**src/rtl/mem_access_arbiter.sv**
```systemverilog
// Purpose : arbitrates CPU and loader access to a single-port RAM through a MAR,
//           one transaction at a time: IDLE -> ADDR -> ACCESS -> DONE -> IDLE.
// Latency : ack pulses 3 cycles after the IDLE cycle that sampled the request; grants >= 4 cycles apart.
// Ports   : clk, rst (sync, active-high); manual_mode; cpu_req/we/addr/wdata; ld_req/we/addr/wdata;
//           cpu_ack, ld_ack, rdata; mar_load, mar_addr; ram_we, ram_wdata; ram_rdata; busy.
// Config  : define ARB_ROUND_ROBIN_EN for round-robin tie-breaking; default is fixed CPU priority.
module mem_access_arbiter #(
  parameter int ADDR_W = 4,
  parameter int DATA_W = 8
) (
  input  logic              clk,
  input  logic              rst,
  input  logic              manual_mode,
  input  logic              cpu_req,
  input  logic              cpu_we,
  input  logic [ADDR_W-1:0] cpu_addr,
  input  logic [DATA_W-1:0] cpu_wdata,
  input  logic              ld_req,
  input  logic              ld_we,
  input  logic [ADDR_W-1:0] ld_addr,
  input  logic [DATA_W-1:0] ld_wdata,
  output logic              cpu_ack,
  output logic              ld_ack,
  output logic [DATA_W-1:0] rdata,
  output logic              mar_load,
  output logic [ADDR_W-1:0] mar_addr,
  output logic              ram_we,
  output logic [DATA_W-1:0] ram_wdata,
  input  logic [DATA_W-1:0] ram_rdata,
  output logic              busy
);

  typedef enum logic [1:0] {
    IDLE   = 2'd0,
    ADDR   = 2'd1,
    ACCESS = 2'd2,
    DONE   = 2'd3
  } state_t;

  state_t state_q, state_d;
  logic   sel_ld_q;   // 1: loader owns the transaction in flight
  logic   we_q;
  logic   cpu_elig, ld_elig, grant, grant_ld;

`ifdef ARB_ROUND_ROBIN_EN
  logic   prio_ld_q;  // 1: loader wins the next tie
`endif

  always_comb begin
    state_d  = state_q;
    cpu_elig = cpu_req & ~manual_mode;
    ld_elig  = ld_req;
    grant    = cpu_elig | ld_elig;
`ifdef ARB_ROUND_ROBIN_EN
    grant_ld = ld_elig & (~cpu_elig | prio_ld_q);
`else
    grant_ld = ld_elig & ~cpu_elig;
`endif
    case (state_q)
      IDLE:    if (grant) state_d = ADDR;
      ADDR:    state_d = ACCESS;
      ACCESS:  state_d = DONE;
      DONE:    state_d = IDLE;
      default: state_d = IDLE;
    endcase
  end

  // Strobes are masked by rst so a reset landing mid-transaction suppresses
  // the write and the ack already in the cycle it is asserted.
  always_comb begin
    busy     = (state_q != IDLE);
    mar_load = (state_q == ADDR) & ~rst;
    ram_we   = (state_q == ACCESS) & we_q & ~rst;
    cpu_ack  = (state_q == DONE) & ~sel_ld_q & ~rst;
    ld_ack   = (state_q == DONE) & sel_ld_q & ~rst;
  end

  always_ff @(posedge clk) begin
    if (rst) begin
      state_q   <= IDLE;
      sel_ld_q  <= 1'b0;
      we_q      <= 1'b0;
      mar_addr  <= '0;
      ram_wdata <= '0;
      rdata     <= '0;
`ifdef ARB_ROUND_ROBIN_EN
      prio_ld_q <= 1'b0;
`endif
    end else begin
      state_q <= state_d;
      // Latch the winner's request so later input changes cannot disturb it.
      if (state_q == IDLE && grant) begin
        sel_ld_q  <= grant_ld;
        we_q      <= grant_ld ? ld_we    : cpu_we;
        mar_addr  <= grant_ld ? ld_addr  : cpu_addr;
        ram_wdata <= grant_ld ? ld_wdata : cpu_wdata;
`ifdef ARB_ROUND_ROBIN_EN
        prio_ld_q <= ~grant_ld;
`endif
      end
      // The MAR was loaded in ADDR, so ram_rdata is valid for the whole ACCESS cycle.
      if (state_q == ACCESS && !we_q) rdata <= ram_rdata;
    end
  end

endmodule

```
**config.mk**
```make
export PLATFORM = asap7
export DESIGN_NAME = mem_access_arbiter
export DESIGN_NICKNAME = d
export VERILOG_FILES = /design/src/rtl/mem_access_arbiter.sv
export SDC_FILE = /design/constraint.sdc
export NUM_CORES = 1
export LEC_CHECK = 0
export BUFFER_PORTS_ARGS = -buffer_cell BUFx2_ASAP7_75t_R
export CAP_MARGIN = 25
export CORE_AREA = 1.5 1.5 9.8 6.7
export CORNER = TC
export DETAILED_ROUTE_END_ITERATION = 10
export DIE_AREA = 0 0 11.3 8.2
export GPL_TIMING_DRIVEN = 0
export PLACE_DENSITY = 0.77
export SLEW_MARGIN = 20
export SYNTH_ARGS = -nofsm -noshare
export SYNTH_HDL_FRONTEND = slang
export SYNTH_SLANG_ARGS = --single-unit
```
**constraint.sdc**
```tcl
# times in ps, capacitances in fF
create_clock -name clk -period 230 [get_ports clk]
set_input_delay 46 -clock clk [delete_from_list [all_inputs] [get_ports clk]]
set_output_delay 46 -clock clk [all_outputs]
set_load 0.5 [all_outputs]
```
==> results.py, run 1 <==
metrics = {
    "route": {
        "route.detailed.drc": 0,
        "wl_um": 458,
        "routed_via_density": 5.92,
        "dr.pass1.iters": 2,
        "ant_nets": 0,
        "wl_m3_um": 209,
        "highest_layer": "M5",
        "drt-initial-drc-count": 34,
        "num_vias": 1510,
        "m2_length_um": 162,
        "routed-wl-m4_um": 29,
        "post_drt_wl_per_cell_um": 1.80,
    },
    "power_and_ir_drop": {
        "powerDensity_mw_per_mm2": 13700,
        "vdd_drop_max_mv": 4.08,
        "power_frac_comb": 0.393,
        "power_frac_seq": 0.443,
        "p_int_w": 0.000254,
        "total_power_w": 0.000358,
        "switching_share": 0.292,
        "clockPowerShare": 0.164,
        "switchingPower_w": 0.000104,
        "p_leak_nw": 25.5,
    },
    "run_status": {
        "failed_checks": "setup timing",
        "status": "finished with violations",
    },
    "placed_design": {
        "place.gp.congestion": 0.491,
        "post-dp-hpwl_um": 360,
        "place.port_buffers": 63,
        "placed_cells": 230,
    },
    "synthesis": {
        "synth.most_common_cell": "INVx1",
        "syn_nets": 170,
        "avgSynthCellArea_um2": 0.130,
        "ys_ff_latch": 24,
        "ys_seq_area_frac": 0.410,
        "yosysWarnings": 1,
        "yosysUniqueCellTypes": 20,
        "dominantRegCellSynth": "DFFHQNx1",
        "yosys-top-cells-area": "DFFHQNx1 (41%), OA22x2 (11%), OAI21x1 (9.6%)",
        "synthTopCellsByCount": "INVx1 (28), DFFHQNx1 (24), OAI21x1 (14)",
        "synthCells": 131,
        "async_flop_share": 0,
        "synth_largest_area_cell": "DFFHQNx1",
        "synth_top_area_share": 0.410,
        "syn-cell-area_um2": 17.1,
    },
    "floorplan": {
        "fp.dieW_um": 11.3,
        "start_util": 0.425,
        "dieArea_um2": 92.7,
        "core_area_um2": 40.2,
        "io_pins": 64,
        "die_height_um": 8.20,
        "row_count": 18,
    },
    "worst_setup_path": {
        "worst-path-buf-inv": 4,
        "crit_start": "state_q[0]",
        "worstPathRequired_ps": 184,
        "worstSetupPathDepth": 5,
        "cp.arrival_ps": 206,
        "r2r_end": "ram_wdata[7]",
        "r2r_start": "state_q[0]",
        "cp_slowest_cell": "DFFHQNx2",
        "worstRegToRegCells": 7,
        "critical_path.cell_chain": "BUFx6f, INVx4, OR4x1, INVx1, BUFx3",
        "path_max_fanout": 3,
        "worst_setup_path_end_kind": "output port",
        "cp-endpoint": "ram_we",
        "cpPeakStageDelay_ps": 67,
        "rrSetupSlack_ps": -13,
        "startpoint_type": "register",
        "crit_type": "reg2out",
        "crit_family": "flip-flops",
    },
    "min_path": {
        "hold_class": "in2reg",
    },
    "clock_network": {
        "htreeDepth": 1,
        "cts_tree": "built",
        "hold_buffers": 0,
        "clockBufferDepth": 2,
        "cts_root_buf": "BUFx2",
        "cts_sinks": 24,
        "clk_pin_slew_ps": 41,
        "cts_buffers": 3,
        "clk_latency_ps": 49,
    },
    "layout": {
        "drive_gt1_frac": 0.653,
        "multi_input_area_um2": 8.35,
        "fin_cells": 255,
        "fin_nets": 259,
        "areaGrowthSynthToFinish_pct": 53.3,
        "nFillCells": 213,
        "antenna_cells": 0,
        "ff_latch_area_um2": 7.01,
    },
    "global_routing": {
        "grt_pass1_vias": 1534,
        "grt_pass1_wl_um": 709,
        "grt_usage": 0.0606,
        "grt_overflow_total": 0,
        "grt_max_degree": 14,
    },
    "timing": {
        "worstMarginPinSlew_ps": 55.5,
        "finalWorstSetupSlack_ps": -21.7,
        "rsz0062_at_grt": "yes",
        "maxSlewHeadroom": 0.827,
        "fin_skew_ps": 4.31,
        "fin_crit_sh": 1.09,
        "period_needed_ps": 252,
        "hold_viol_final": 0,
        "slew_violations": 0,
        "fmax_ghz": 3.97,
        "setup_viol": 24,
    },
    "run": {
        "cap_violations": 0,
    },
}
-- cell usage in the layout (no fill, tap or decap) --
cell type and count:
BUFx2 64, INVx1 28, DFFHQNx1 23, BUFx3 20, OAI21x1 14, OA22x2 13, NAND2x2 9, AND3x2 9
OA211x2 9, BUFx6f 8, AND3x1 6, OR4x1 3, BUFx12f 2, BUFx4f 2, INVx4 1, OR3x2 1
OA21x2 1, AOI211x1 1, OR3x1 1, XOR2x2 1, AND2x2 1, BUFx4 1, DFFHQNx2 1
-- sequential cells by signal, summed over array words and instances (netlist names) --
register   flops
state_q        2
rdata          8
we_q           1
mar_addr       4
ram_wdata      8
sel_ld_q       1
-- through the flow --
stage,utilization,instance area [um^2],TNS [ps],hold WS (ps),setup slack (ps)
after global routing,0.652,26.2,-401,5.58,-30.2
after CTS,0.614,24.7,-204,6.68,-33.4
after detailed placement,0.566,22.7,-98.0,67.4,-11.9
final,0.652,26.2,-210,7.03,-21.7
after floorplan,-,17.1,0,42.5,1.72
after global placement,0.566,22.7,-84.4,66.1,-7.70
-- logic make-up (layout without fill, tap and decap cells) --
| family | Yosys count | count (layout) | share of synthesized area |
|---|---|---|---|
| XOR/XNOR | 1 | 1 | 0.00939 |
| AND/OR/NAND/NOR | 30 | 30 | 0.168 |
| flip-flops | 24 | 24 | 0.410 |
| buffers and inverters | 38 | 126 | 0.128 |
| AO/OA/AOI/OAI | 38 | 38 | 0.284 |
-- cell type report --
type,count,area share
multi-input combinational,69,0.319
clock buffer,4,0.0128
tap,36,0.0401
sequential,24,0.268
inverter,29,0.0501
timing repair buffer,84,0.264
buffer,9,0.0462
-- layer usage --
layer	GRT usage	vias to the layer above
M2	0.113	743
M7	0	-
M6	0	0
M1	-	614
M4	0.0197	51
M5	0.0461	0
M3	0.120	102
-- worst min-delay path by stage --
stage / startpoint / cells after the start / slack (ps) / endpoint
after CTS: rst / 2 / 7 / state_q[0]
after floorplan: rst / 1 / 42 / state_q[0]
after global routing: rst / 2 / 6 / state_q[0]
after detailed placement: ram_wdata[0] / 2 / 67 / ram_wdata[0]
final: rst / 2 / 7 / state_q[0]
after global placement: ram_wdata[6] / 2 / 66 / ram_wdata[6]
-- power groups by stage --
stage	Combinational (W)	Sequential (W)	Clock, W
floorplan	0.0000696	0.000162	0
detailed placement	0.000103	0.000163	0
finish	0.000141	0.000158	0.0000588
CTS	0.000121	0.000158	0.0000595
global route	0.000147	0.000159	0.0000632
global placement	0.000101	0.000163	0
-- what timing repair did --
| action | 4_1_cts | 5_1_grt |
|---|---|---|
| hold endpoints to repair | 0 | 0 |
| pin swaps | 13 | 4 |
| setup buffers | 6 | 14 |
| gates cloned | 2 | 0 |
| resized for setup | 20 | 9 |
| setup endpoints to repair | 16 | 23 |
No activity file was read; power rests on OpenSTA's default activity.
==> inputs of run 2 (changes only) <==
==> constraint.sdc (replaced) <==
# times in ps, capacitances in fF
create_clock -name clk -period 230 [get_ports clk]
set_input_delay 34.5 -clock clk [delete_from_list [all_inputs] [get_ports clk]]
set_output_delay 34.5 -clock clk [all_outputs]
set_load 0.5 [all_outputs]
==> run 2 against run 1 <==
The flow still finishes with violations (setup timing). Critical path depth unchanged. Sequential power about the same. Via count is 1.3% higher. First-iteration DRC count is 35% higher. Wire length grew 1.1%. Die area did not move. Clock skew up 0.44 ps. Non-clock buffer count did not move. Hold slack gained 2.3 ps. Flip-flop and latch count unchanged. Critical endpoint unchanged.
==> results.py, run 2 (same netlist as run 1, synthesis figures left out) <==
metrics = {
    "worst_setup_path": {
        "worst_setup_path_end_kind": "output port",
        "rrSetupSlack_ps": -5,
        "cp-endpoint": "ram_we",
        "r2r_start": "state_q[0]",
        "r2r_end": "ram_wdata[1]",
        "path_max_fanout": 4,
        "worstRegToRegCells": 7,
        "startpoint_type": "register",
        "worstPathRequired_ps": 196,
        "crit_type": "reg2out",
        "crit_start": "state_q[0]",
        "cp.arrival_ps": 210,
    },
    "layout": {
        "fin_util": 0.642,
        "antenna_cells": 0,
        "areaGrowthSynthToFinish_pct": 51.0,
        "multi_input_area_um2": 8.14,
        "mostFrequentLayoutCells": "BUFx2 (65), INVx1 (28), DFFHQNx1 (23)",
        "top_regs": "ram_wdata x8, rdata x8, mar_addr x4",
        "nFillCells": 220,
        "fin_nets": 259,
        "drive_gt1_frac": 0.639,
        "layout_commonest_cell": "BUFx2",
        "fin_cells": 255,
        "ff_latch_area_um2": 7.01,
    },
    "clock_network": {
        "cts_root_buf": "BUFx2",
        "htreeDepth": 1,
        "cts_sinks": 24,
        "cts_buffers": 3,
        "cts_tree": "built",
        "clk_pin_slew_ps": 42,
        "clk_latency_ps": 49,
        "clockBufferDepth": 2,
    },
    "floorplan": {
        "die_height_um": 8.20,
        "row_count": 18,
        "start_util": 0.425,
        "dieArea_um2": 92.7,
        "core_area_um2": 40.2,
        "fp.dieW_um": 11.3,
        "io_pins": 64,
    },
    "placed_design": {
        "post-dp-hpwl_um": 360,
        "placed_cells": 230,
        "place.port_buffers": 63,
        "dp_slack_ps": -11.9,
        "place.gp.congestion": 0.491,
    },
    "route": {
        "ant_nets": 0,
        "num_vias": 1530,
        "route.detailed.drc": 0,
        "wl_um": 463,
        "routed_via_density": 6.00,
        "dr.pass1.iters": 2,
        "post_drt_wl_per_cell_um": 1.82,
        "drt-initial-drc-count": 46,
    },
    "timing": {
        "worstMarginPinSlew_ps": 56.1,
        "slew_violations": 0,
        "period_needed_ps": 245,
        "fmax_ghz": 4.08,
        "fin_skew_ps": 4.75,
        "rsz0062_at_grt": "yes",
        "finalWorstSetupSlack_ps": -14.9,
        "fin_crit_sh": 1.06,
        "hold_viol_final": 0,
        "maxSlewHeadroom": 0.825,
        "setup_viol": 19,
    },
    "global_routing": {
        "grt_pass1_wl_um": 706,
        "grt_usage": 0.0605,
        "grt_max_degree": 14,
        "grt_pass1_vias": 1520,
        "grt_overflow_total": 0,
    },
    "run_status": {
        "failed_checks": "setup timing",
        "status": "finished with violations",
    },
    "power_and_ir_drop": {
        "vdd_drop_max_mv": 3.97,
        "p_leak_nw": 24.6,
        "powerDensity_mw_per_mm2": 13700,
    },
    "min_path": {
        "hold_class": "in2reg",
    },
    "run": {
        "cap_violations": 0,
    },
}
run 2: per-stage QoR:
| step | hold slack [ps] | TNS (ps) | total power (W) | instance area (um^2) |
|---|---|---|---|---|
| floorplan | 31.0 | 0 | 0.000232 | 17.1 |
| global placement | 55.8 | -79.3 | 0.000264 | 22.7 |
| detailed placement | 57.3 | -91.1 | 0.000267 | 22.7 |
| CTS | 9.00 | -94.3 | 0.000332 | 24.1 |
| global route | 6.11 | -230 | 0.000366 | 25.8 |
| finish | 9.31 | -81.5 | 0.000354 | 25.8 |
run 2: per-layer routing:
layer / global-route usage / routed length [um]
M7: 0 / 0
M6: 0 / 0
M5: 0.0452 / 58
M4: 0.0197 / 32
M3: 0.119 / 215
M2: 0.114 / 157
run 2: worst max-delay path: stages (launching register included):
cell and delay [ps]:
DFFHQNx2 70, BUFx6f 22, INVx4 7, OR4x1 35, INVx1 10, BUFx3 16
run 2: final cells by class:
cell class	instances	area share
flip-flops and latches	24	0.272
well taps	36	0.0407
clock buffers	4	0.0130
plain buffers	8	0.0413
inverters	29	0.0509
multi-input cells	69	0.316
repair buffers	85	0.266
run 2: worst min path at each step:
stage / end / slack (ps) / startpoint / depth (start not counted)
floorplan: state_q[0] / 31 / rst / 1
global placement: state_q[0] / 56 / rst / 2
detailed placement: state_q[0] / 57 / rst / 2
CTS: rdata[6] / 9 / ram_rdata[6] / 2
global route: rdata[2] / 6 / ram_rdata[2] / 2
finish: rdata[2] / 9 / ram_rdata[2] / 2
run 2: repair_timing:
action,4_1_cts,5_1_grt
setup buffers,5,15
gates cloned,1,0
pin swaps,4,5
hold endpoints to repair,1,0
endpoints found under the setup margin,16,21
hold buffers,1,0
resized for setup,15,9
run 2: where the power goes:
part	leakage [nW]	internal, W	switching, W
registers	5.46	0.000146	0.0000123
logic	18.8	0.0000839	0.0000531
clock network	0.341	0.0000214	0.0000375
total	24.6	0.000251	0.000103
==> inputs of run 3 (changes only) <==
==> constraint.sdc (replaced) <==
# times in ps, capacitances in fF
create_clock -name clk -period 230 [get_ports clk]
set_input_delay 57.5 -clock clk [delete_from_list [all_inputs] [get_ports clk]]
set_output_delay 57.5 -clock clk [all_outputs]
set_load 0.5 [all_outputs]
==> run 3 against run 2 <==
The run still ends with setup timing unresolved. Clock power decreased by 1%. First-iteration DRC count decreased by 8.7%. Sequential power about the same. Clock-buffer cell count unchanged. Sequential share of layout area decreased by 0.32 points. Register-to-register slack got worse by 11 ps. Power increased by 0.68%. Cell area increased by 1.2%. Critical path depth unchanged. Critical path type unchanged. Non-clock buffer count decreased by 1. Via count decreased by 2.5%.
==> results.py, run 3 (same netlist as run 1, synthesis figures left out) <==
metrics = {
    "layout": {
        "antenna_cells": 0,
        "drive_gt1_frac": 0.651,
        "layout_commonest_cell": "BUFx2",
        "fin_util": 0.650,
        "ff_latch_area_um2": 7.01,
        "mostFrequentLayoutCells": "BUFx2 (64), INVx1 (28), DFFHQNx1 (23)",
        "areaGrowthSynthToFinish_pct": 52.8,
        "top_regs": "ram_wdata x8, rdata x8, mar_addr x4",
        "fin_nets": 258,
        "nFillCells": 214,
        "multi_input_area_um2": 8.35,
        "design_area_um2": 26.1,
    },
    "global_routing": {
        "grt_overflow_total": 0,
        "grt_pass1_vias": 1534,
        "grt_usage": 0.0606,
        "grt_max_degree": 14,
        "grt_pass1_wl_um": 709,
    },
    "min_path": {
        "hold_class": "in2reg",
    },
    "power_and_ir_drop": {
        "power_frac_seq": 0.445,
        "powerDensity_mw_per_mm2": 13700,
        "total_power_w": 0.000356,
        "switchingPower_w": 0.000104,
        "p_int_w": 0.000252,
        "switching_share": 0.291,
        "p_leak_nw": 25.4,
        "clockPowerShare": 0.164,
        "vdd_drop_max_mv": 4.06,
        "power_frac_comb": 0.391,
    },
    "placed_design": {
        "place.port_buffers": 63,
        "dp_slack_ps": -18.3,
        "place_area_um2": 22.7,
        "post-dp-hpwl_um": 360,
        "place.gp.congestion": 0.491,
    },
    "run_status": {
        "status": "finished with violations",
        "failed_checks": "setup timing",
    },
    "timing": {
        "worstMarginPinSlew_ps": 55.8,
        "slew_violations": 0,
        "finalWorstSetupSlack_ps": -33.7,
        "fmax_ghz": 3.79,
        "maxSlewHeadroom": 0.826,
        "period_needed_ps": 264,
        "rsz0062_at_grt": "yes",
        "fin_skew_ps": 4.60,
        "hold_viol_final": 0,
        "fin_crit_sh": 1.15,
        "setup_viol": 24,
    },
    "worst_setup_path": {
        "crit_family": "flip-flops",
        "cp_slowest_cell": "DFFHQNx2",
        "worstPathRequired_ps": 173,
        "cpPeakStageDelay_ps": 67,
        "critical_path.cell_chain": "BUFx6f, INVx4, OR4x1, INVx1, BUFx3",
        "worst_setup_path_end_kind": "output port",
        "cp.arrival_ps": 206,
        "crit_type": "reg2out",
        "path_max_fanout": 3,
        "worst-path-buf-inv": 4,
        "startpoint_type": "register",
    },
    "route": {
        "num_vias": 1492,
        "ant_nets": 0,
        "dr.pass1.iters": 3,
        "post_drt_wl_per_cell_um": 1.80,
        "drt-initial-drc-count": 42,
        "route.detailed.drc": 0,
        "wl_um": 458,
        "routed_via_density": 5.87,
    },
    "clock_network": {
        "clk_pin_slew_ps": 41,
        "cts_root_buf": "BUFx2",
        "cts_tree": "built",
        "clk_latency_ps": 49,
        "clockBufferDepth": 2,
        "cts_sinks": 24,
        "cts_buffers": 3,
        "htreeDepth": 1,
    },
    "floorplan": {
        "core_area_um2": 40.2,
        "fp.dieW_um": 11.3,
        "die_height_um": 8.20,
        "io_pins": 64,
        "start_util": 0.425,
        "row_count": 18,
        "dieArea_um2": 92.7,
    },
    "run": {
        "cap_violations": 0,
    },
}
==> run 3: area by class of cell <==
type	instances	share of cell area
buffer	9	0.0464
clock buffer	4	0.0129
inverter	29	0.0503
multi-input combinational	69	0.320
sequential	24	0.269
tap	36	0.0402
timing repair buffer	83	0.261
==> run 3: repair_timing <==
item                       in CTS  in global routing
cloned                          2                  0
pin swaps                      13                  4
hold buffers                    0                  0
resized for setup              20                  9
setup buffers                   6                 13
setup endpoints to repair      16                 23
==> run 3: through the flow <==
| stage | instances | hold slack (ps) | TNS, ps |
|---|---|---|---|
| floorplan | 131 | 54.0 | 0 |
| global placement | 230 | 66.1 | -107 |
| detailed placement | 230 | 67.4 | -122 |
| CTS | 242 | 18.2 | -261 |
| global route | 254 | 17.1 | -469 |
| finish | 254 | 18.4 | -293 |
==> run 3: path summary, 6_finish.rpt <==
| check | slack (ps) | startpoint | cells after the start | end |
|---|---|---|---|---|
| worst min-delay path | 18 | rst | 2 | state_q[0] |
| worst max register to register | -16 | state_q[0] | 7 | ram_wdata[7] |
| worst max-delay path | -34 | state_q[0] | 5 | ram_we |
| worst min register to register | 64 | mar_addr[3] | 2 | mar_addr[3] |
==> run 3: layer usage <==
layer | track usage | wire, um
M7 | 0 | 0
M3 | 0.120 | 209
M6 | 0 | 0
M4 | 0.0197 | 29
M5 | 0.0461 | 56
M2 | 0.113 | 163
==> run 3: power by group through the flow <==
stage                     sequential (W)  clock (W)  combinational (W)
final                           0.000159  0.0000583           0.000139
after global routing            0.000159  0.0000632           0.000146
after CTS                       0.000158  0.0000595           0.000121
after detailed placement        0.000163          0           0.000103
after global placement          0.000163          0           0.000101
after floorplan                 0.000162          0          0.0000696
==> run 3: worst register-to-register path, delay by kind of cell, from the launching register on <==
kind	cells	stage delay, ps
compound gates	1	26
buf+inv	3	72
flops	1	70
simple gates	3	66
